**src/rtl/mem_stage_ctrl.sv**
```systemverilog
// mem_stage_ctrl -- MEM-stage data-memory access sequencer (MIPS32 pipeline).
//
// Sits between the EX/MEM register and a variable-latency data memory using a
// req/ack handshake. A memory instruction stalls the front of the pipeline
// while its access is outstanding, then presents read data with a one-cycle
// done pulse toward MEM/WB. Non-memory instructions see zero added latency.
//
// Optional feature macro: MEM_TIMEOUT_EN
//   defined   : WAIT is bounded by TIMEOUT cycles; expiry aborts with err_o.
//   undefined : WAIT lasts until ack; err_o reports misalignment only.
//
// Ports:
//   clk, rst      clock; synchronous active-high reset
//   ex_valid_i    EX/MEM holds a valid instruction
//   ctrl_i[7:0]   control bus; bit4 mem_read_en, bit5 mem_write_en
//   addr_i        access address (ALU result)
//   wdata_i       store data
//   mem_req_o     memory request, held until ack
//   mem_we_o      1 = write, 0 = read
//   mem_addr_o    latched address
//   mem_wdata_o   latched store data
//   mem_ack_i     memory completion pulse
//   mem_rdata_i   read data, valid with mem_ack_i
//   stall_o       freeze PC, IF/ID, ID/EX, EX/MEM
//   rdata_o       load result toward MEM/WB (held until next completion)
//   done_o        one-cycle pulse: access finished
//   err_o         one-cycle pulse: access aborted
module mem_stage_ctrl #(
  parameter int ADDR_W  = 32,
  parameter int DATA_W  = 32,
  parameter int TIMEOUT = 255
) (
  input  logic              clk,
  input  logic              rst,
  input  logic              ex_valid_i,
  input  logic [7:0]        ctrl_i,
  input  logic [ADDR_W-1:0] addr_i,
  input  logic [DATA_W-1:0] wdata_i,
  output logic              mem_req_o,
  output logic              mem_we_o,
  output logic [ADDR_W-1:0] mem_addr_o,
  output logic [DATA_W-1:0] mem_wdata_o,
  input  logic              mem_ack_i,
  input  logic [DATA_W-1:0] mem_rdata_i,
  output logic              stall_o,
  output logic [DATA_W-1:0] rdata_o,
  output logic              done_o,
  output logic              err_o
);

  typedef enum logic [1:0] {IDLE, WAIT, DONE} state_t;

  state_t            state_q, state_d;
  logic              req_q, req_d;
  logic              we_q, we_d;
  logic              err_q, err_d;
  logic [ADDR_W-1:0] addr_q, addr_d;
  logic [DATA_W-1:0] wdata_q, wdata_d;
  logic [DATA_W-1:0] rdata_q, rdata_d;
  logic              acc;
  logic              timeout_hit;

  assign acc = ex_valid_i & (ctrl_i[4] | ctrl_i[5]);

`ifdef MEM_TIMEOUT_EN
  localparam int CNT_W = ($clog2(TIMEOUT + 1) > 8) ? $clog2(TIMEOUT + 1) : 8;

  logic [CNT_W-1:0] cnt_q, cnt_d;

  // Counter holds zero outside WAIT, so it is already cleared on entry.
  always_comb begin
    cnt_d = '0;
    if (state_q == WAIT) cnt_d = cnt_q + 1'b1;
  end

  // cnt_q counts completed WAIT cycles, so TIMEOUT-1 marks the last allowed one.
  assign timeout_hit = (state_q == WAIT) && (cnt_q == CNT_W'(TIMEOUT - 1));

  always_ff @(posedge clk) begin
    if (rst) cnt_q <= '0;
    else     cnt_q <= cnt_d;
  end

  logic unused;
  assign unused = ^{ctrl_i[7:6], ctrl_i[3:0]};
`else
  localparam logic [31:0] TIMEOUT_U = TIMEOUT;

  assign timeout_hit = 1'b0;

  logic unused;
  assign unused = ^{ctrl_i[7:6], ctrl_i[3:0], TIMEOUT_U[0]};
`endif

  always_comb begin
    state_d = state_q;
    req_d   = req_q;
    we_d    = we_q;
    err_d   = err_q;
    addr_d  = addr_q;
    wdata_d = wdata_q;
    rdata_d = rdata_q;
    case (state_q)
      IDLE: begin
        if (acc) begin
          if (addr_i[1:0] == 2'b00) begin
            state_d = WAIT;
            req_d   = 1'b1;
            we_d    = ctrl_i[5];
            addr_d  = addr_i;
            wdata_d = wdata_i;
            err_d   = 1'b0;
          end else begin
            state_d = DONE;
            err_d   = 1'b1;
            rdata_d = '0;
          end
        end
      end
      WAIT: begin
        // Ack takes priority over a coincident timeout.
        if (mem_ack_i) begin
          state_d = DONE;
          req_d   = 1'b0;
          err_d   = 1'b0;
          rdata_d = we_q ? '0 : mem_rdata_i;
        end else if (timeout_hit) begin
          state_d = DONE;
          req_d   = 1'b0;
          err_d   = 1'b1;
          rdata_d = '0;
        end
      end
      DONE:    state_d = IDLE;
      default: state_d = IDLE;
    endcase
  end

  always_ff @(posedge clk) begin
    if (rst) begin
      state_q <= IDLE;
      req_q   <= 1'b0;
      we_q    <= 1'b0;
      err_q   <= 1'b0;
      addr_q  <= '0;
      wdata_q <= '0;
      rdata_q <= '0;
    end else begin
      state_q <= state_d;
      req_q   <= req_d;
      we_q    <= we_d;
      err_q   <= err_d;
      addr_q  <= addr_d;
      wdata_q <= wdata_d;
      rdata_q <= rdata_d;
    end
  end

  assign mem_req_o   = req_q;
  assign mem_we_o    = we_q;
  assign mem_addr_o  = addr_q;
  assign mem_wdata_o = wdata_q;
  assign rdata_o     = rdata_q;
  assign stall_o     = ((state_q == IDLE) && acc) || (state_q == WAIT);
  assign done_o      = (state_q == DONE);
  assign err_o       = (state_q == DONE) && err_q;

endmodule

```
**config.mk**
```make
export PLATFORM = asap7
export DESIGN_NAME = mem_stage_ctrl
export DESIGN_NICKNAME = d
export VERILOG_FILES = /design/src/rtl/mem_stage_ctrl.sv
export SDC_FILE = /design/constraint.sdc
export NUM_CORES = 1
export LEC_CHECK = 0
export ABC_CLOCK_PERIOD_IN_PS = 809
export BUFFER_PORTS_ARGS = -buffer_cell BUFx2_ASAP7_75t_R
export CORE_UTILIZATION = 25
export CORNER = WC
export CTS_CLUSTER_DIAMETER = 25
export CTS_CLUSTER_SIZE = 14
export DETAILED_ROUTE_END_ITERATION = 16
export PLACE_DENSITY_LB_ADDON = 0.1
export SLEW_MARGIN = 20
export SYNTH_ARGS = -nofsm -noshare
export SYNTH_HDL_FRONTEND = slang
export SYNTH_SLANG_ARGS = --single-unit
```
**constraint.sdc**
```tcl
# times in ps, capacitances in fF
create_clock -name clk -period 809 [get_ports clk]
set_input_delay 40.45 -clock clk [delete_from_list [all_inputs] [get_ports clk]]
set_output_delay 40.45 -clock clk [all_outputs]
set_load 2 [all_outputs]
```
==> qor.txt, run 1 <==
status: finished clean
Setup-failing EPs final: 0
row count: 61
syn_nets: 690
Vias/cell: 5.62
IO Count: 209
n_diodes: 0
Seq cells post-synth: 101
max cap viols: 0
crit path setup slack, layout: 308 ps
Clock transition at path regs: 48 ps
Comb power frac: 0.176
syn_area_per_cell: 0.120 µm²
Hold Path Class: in2reg
CP Max Fanout: 65
normalized max-slew margin: 0.331
Power Total: 0.238 mW
post-route ant nets: 0
Post-synth ARST share: 0
Synth Cell Area: 69.7 µm²
Worst EP required: 886 ps
GP Congestion: 0.523
H-tree depth: 3
Num CTS Buffers: 9
crit path DAT: 578 ps
most common library cell in the layout ignoring fill and taps: BUFx2
Worst-Skew Late Latency: 99 ps
Slew Viols, Final: 0
via count: 5291
Final min period: 501 ps
vias in the first global route: 5522
core box area: 274 µm²
Synth top area share: 0.422
ratio of cells with drive above 1 in the final layout: 0.541
Pre-antenna DRT Iters: 4
leading area contributor after synthesis: DFFHQNx1
Final HPWL DP: 1.16 mm
PortBufs: 202
Layout area overhead: 28.3%
crit path capture type: flop
TritonCTS Sinks: 101
Mapped Cells: 582
Pint: 0.172 mW
Synthesis Warnings: 1
All-Layer GR Usage: 0.0577
Place WS: 328 ps
CTS tree: done
Sw Share: 0.272
most frequent cells in the layout: 319 x BUFx2, 132 x INVx1, 101 x DFFHQNx1
nets: 922
Die W: 18.7 µm
Root Driver: BUFx4
die area: 350 µm²
Flop pwr share: 0.523
top_reg_cell synth: DFFHQNx1
post-synthesis sequential area ratio: 0.422
Setup TNS Final: 0 ps
total grt overflow: 0
Initial DRC Count: 78
wire length per cell: 1.78 µm
maximum clock path buffer count: 2
Final Cycle Share: 0.619
Starting Density: 0.255
RSZ-0062 raised after global routing: false
DRC violations left: 0
Fmax achieved: 2.00 GHz
Pwr Density: 2660 nW/µm²
Psw: 0.0646 mW
CP Launch Type: flop
final hold vios: 0
maximum VDD drop: 1.07 mV
synth top area cells: DFFHQNx1 42%, OA211x2 11%, INVx1 8.3%
worst-margin pin slew: 214 ps
largest net degree at the start of global routing: 66
clk_skew: 6.51 ps
first-pass GRT wire length: 2.60 mm
Leakage Power: 1250 nW
post-synth cell types: 20
crit path kind: reg2reg
clock power share: 0.301
Die Y: 18.7 µm
WL final: 1.67 mm
power groups by stage:
| stage | clock, mW | combinational, mW | sequential (mW) |
|---|---|---|---|
| final | 0.0714 | 0.0419 | 0.124 |
| after global routing | 0.0778 | 0.0444 | 0.125 |
| after CTS | 0.0745 | 0.0415 | 0.124 |
| after detailed placement | 0 | 0.0348 | 0.129 |
| after global placement | 0 | 0.0349 | 0.129 |
| after floorplan | 0 | 0.0280 | 0.129 |
synthesized netlist by cell type, drive strengths merged, types with 2 or more instances:
cell type	instances
AOI21	2
OAI21	33
DFFHQN	101
OR4	33
INV	134
NOR2	4
BUF	102
AND3	5
OA211	65
OR2	32
OA21	3
NAND2	63
AND2	2
layer usage:
metal  global-route usage  routed length [µm]  vias up
M7                      0                   0        -
M6                      0                   0        0
M5                 0.0267                 113        0
M4                 0.0238                 146      121
M3                  0.115                 760      289
M2                  0.119                 651     2660
M1                      -                   -     2221
cell families (layout without fill, tap and decap cells):
group | Yosys count | count (layout) | synth area share
AOI/OAI and AO/OA | 104 | 104 | 0.173
buffers and inverters | 236 | 473 | 0.221
DFF | 101 | 101 | 0.422
and+or+nand+nor | 141 | 141 | 0.184
flip-flops by register name, indices dropped and copies added, names as in the netlist:
name and flops:
mem_wdata_o 32, state_q 2, err_q 1, mem_addr_o 32, mem_req_o 1, mem_we_o 1, rdata_o 32
worst max-delay path: stages (launching register included):
cell and delay [ps]:
DFFHQNx1 121, INVx2 33, OR5x1 127, BUFx6f 82
NAND2x1 36, OA211x2 45
stage by stage:
step | hold WS (ps) | cell area, µm² | util | instances
floorplan | 58.4 | 69.7 | - | 582
detailed placement | 89.1 | 79.2 | 0.289 | 811
finish | 3.76 | 89.4 | 0.327 | 941
global placement | 88.5 | 79.2 | 0.289 | 811
CTS | 0.341 | 88.4 | 0.323 | 926
global route | 0.166 | 89.4 | 0.327 | 941
worst paths after layout:
check                                startpoint             to  slack (ps)  cells after the start
worst max-delay path                 state_q[0]  mem_addr_o[3]         308                      5
worst min-delay path            mem_rdata_i[31]    rdata_o[31]           4                      5
worst max register to register       state_q[0]  mem_addr_o[3]         308                      5
worst min register to register    mem_addr_o[1]  mem_addr_o[1]          89                      2
final cells by class:
type | count | area (µm²)
Inverter | 134 | 5.89
Fill cell | 1336 | 184
Clock inverter | 4 | 0.452
Clock buffer | 12 | 1.44
Multi-Input combinational cell | 245 | 24.9
Sequential cell | 101 | 29.5
Tap cell | 122 | 3.56
Timing Repair Buffer | 323 | 23.8
repair_timing:
action / 4_1_cts / 5_1_grt
endpoints found under the hold margin: 96 / 15
resized for setup: 0 / 0
hold buffers: 99 / 15
setup endpoints to repair: 0 / 0
setup buffers: 0 / 0
No activity file was read; power rests on OpenSTA's default activity.
==> inputs of run 2 (changes only) <==
--- a/config.mk
+++ b/config.mk
@@ -5,7 +5,7 @@
 export SDC_FILE = /design/constraint.sdc
 export NUM_CORES = 1
 export LEC_CHECK = 0
-export ABC_CLOCK_PERIOD_IN_PS = 809
+export ABC_CLOCK_PERIOD_IN_PS = 465
 export BUFFER_PORTS_ARGS = -buffer_cell BUFx2_ASAP7_75t_R
 export CORE_UTILIZATION = 25
 export CORNER = WC
==> constraint.sdc (replaced) <==
# times in ps, capacitances in fF
create_clock -name clk -period 465 [get_ports clk]
set_input_delay 23.25 -clock clk [delete_from_list [all_inputs] [get_ports clk]]
set_output_delay 23.25 -clock clk [all_outputs]
set_load 2 [all_outputs]
==> run 2 against run 1 <==
  * Routed wire length up 3.1%
  * Worst hold slack improved by 9.3 ps
  * Non-clock buffer count is 90 higher
==> qor.txt, run 2 (synthesis gave the netlist of run 1 again) <==
status: finished clean
Final HPWL DP: 1.20 mm (+3.5%)
Slew Viols, Final: 0 (unchanged)
Pre-antenna DRT Iters: 4 (unchanged)
Worst-Skew Late Latency: 98 ps (about the same)
most frequent CP cell: BUFx2
Hold Path Class: in2reg
WHS Path Cells: 6 (+1)
Cells after DPL: 820 (+1.1%)
worst-margin pin slew: 179 ps (-35.3 ps)
Setup-failing EPs final: 0 (unchanged)
DRC violations left: 0 (unchanged)
hold buffers post-CTS: 168 (+70%)
largest net degree at the start of global routing: 41 (-38%)
All-Layer GR Usage: 0.0597 (+0.00194)
total grt overflow: 0 (unchanged)
CP Launch Type: flop
normalized max-slew margin: 0.441 (+0.110)
H-tree depth: 3 (unchanged)
final hold vios: 0 (unchanged)
Root Driver: BUFx4
Min-Delay Endpoint: rdata_o[15]
Top delay family on crit path: buffers and inverters
CP Max Fanout: 32 (-51%)
number of cells on the worst reg-to-reg path: 6 (+1)
nets: 1012 (+9.8%)
most common library cell in the layout ignoring fill and taps: BUFx2
wire length per cell: 1.67 µm (-5.9%)
n_diodes: 0 (unchanged)
PortBufs: 202 (unchanged)
post-route ant nets: 0 (unchanged)
maximum clock path buffer count: 2 (unchanged)
core box area: 274 µm² (unchanged)
worst setup path start: state_q[0]
reg-to-reg endpoint: rdata_o[26]
Clock transition at path regs: 48 ps (about the same)
worst hold path startpoint: mem_rdata_i[15]
TritonCTS Sinks: 101 (unchanged)
CTS tree: done
Final min period: 416 ps (-84.8 ps)
Fmax achieved: 2.40 GHz (+20%)
Worst EP required: 561 ps (-325 ps)
Final Cycle Share: 0.895 (+0.276)
FF-to-FF Start: state_q[0]
ratio of cells with drive above 1 in the final layout: 0.586 (+0.0455)
Buf+Inv Stages, Crit Path: 2 (unchanged)
GP Congestion: 0.524 (+0.23%)
via count: 5697 (+7.7%)
Setup Buffers After CTS: 0 (unchanged)
worst-path cell chain: BUFx2 -> OA211x2 -> AOI21x1 -> BUFx2 -> OR4x1 -> OAI21x1
Vias/cell: 5.53 (-1.7%)
Die Y: 18.7 µm (unchanged)
Final Core Density: 0.351 (+0.0244)
crit-path max cell delay: 101 ps (-26 ps)
Setup TNS Final: 0 ps (unchanged)
clk_skew: 6.07 ps (-0.444 ps)
Final Non-Filler Cells: 1031 (+9.6%)
RSZ-0062 raised after global routing: false
crit path capture type: flop
Starting Density: 0.255 (unchanged)
die area: 350 µm² (unchanged)
row count: 61 (unchanged)
Pwr Density: 4420 nW/µm² (+67%)
Initial DRC Count: 43 (-45%)
first-pass GRT wire length: 2.69 mm (+3.6%)
Die W: 18.7 µm (unchanged)
WL final: 1.72 mm (+3.1%)
max cap viols: 0 (unchanged)
most frequent cells in the layout: 408 x BUFx2, 132 x INVx1, 101 x DFFHQNx1
crit path kind: reg2reg
post_cts resized: 0 (unchanged)
Layout area overhead: 37.8%
crit path max-delay cell type: BUFx2
crit path DAT: 512 ps (-66 ps)
vias in the first global route: 5848 (+5.9%)
maximum VDD drop: 1.46 mV (+36%)
Leakage Power: 1340 nW (+7.4%)
reg-to-reg slack, setup: 49 ps (-259 ps)
Num CTS Buffers: 9 (unchanged)
IO Count: 209 (unchanged)
## run 2: cell types whose count changed in the layout (fill, tap and decap cells not counted)
cell and change:
BUFx6f +1, BUFx5 -1, INVx3 +1, BUFx10 -2, BUFx24 +1, BUFx4f +1
INVx6 -2, BUFx2 +89, BUFx3 +2
## run 2: per-layer routing
metal	share of wire	wire length (µm)	track usage
M2	0.38	659	0.120
M3	0.47	805	0.121
M4	0.087	149	0.0278
M5	0.063	108	0.0237
M6	0	0	0
M7	0	0	0
## run 2: final cells by class
type | instances | area [µm²]
fillers | 1338 | 178
repair buffers | 413 | 30.4
flip-flops and latches | 101 | 29.5
multi-input cells | 245 | 24.9
inverters | 134 | 5.89
well taps | 122 | 3.56
clock buffers | 13 | 1.66
clock inverters | 3 | 0.292
## run 2: worst max path at each step
stage                       to  slack (ps)  depth (start not counted)
2_1_floorplan  mem_wdata_o[24]          58                          8
3_3_place_gp       rdata_o[22]          58                          6
3_5_place_dp       rdata_o[29]          55                          6
4_1_cts            rdata_o[26]          49                          6
5_1_grt            rdata_o[26]          34                          6
6_report           rdata_o[26]          49                          6
## run 2: tightest hold or removal path, stage by stage
cell and delay [ps]:
BUFx2 23, BUFx2 26, BUFx2 26, INVx1 9, OR4x1 22, OAI21x1 11
## run 2: through the flow
stage / cell area (µm²) / power (mW) / hold WS (ps) / worst slack (ps)
finish: 96.1 / 0.425 / 13.1 / 49.0
global route: 96.1 / 0.441 / 7.23 / 34.0
CTS: 94.2 / 0.427 / -34.2 / 48.5
detailed placement: 80.0 / 0.286 / 57.8 / 54.5
global placement: 80.0 / 0.286 / 56.9 / 58.0
floorplan: 69.7 / 0.272 / 41.2 / 57.5
## run 2: power breakdown
group	leakage, nW	internal [mW]	switching (mW)
Sequential	261	0.211	0.00462
Clock	34.4	0.0552	0.0720
Combinational	1050	0.0450	0.0359
Total	1340	0.311	0.112
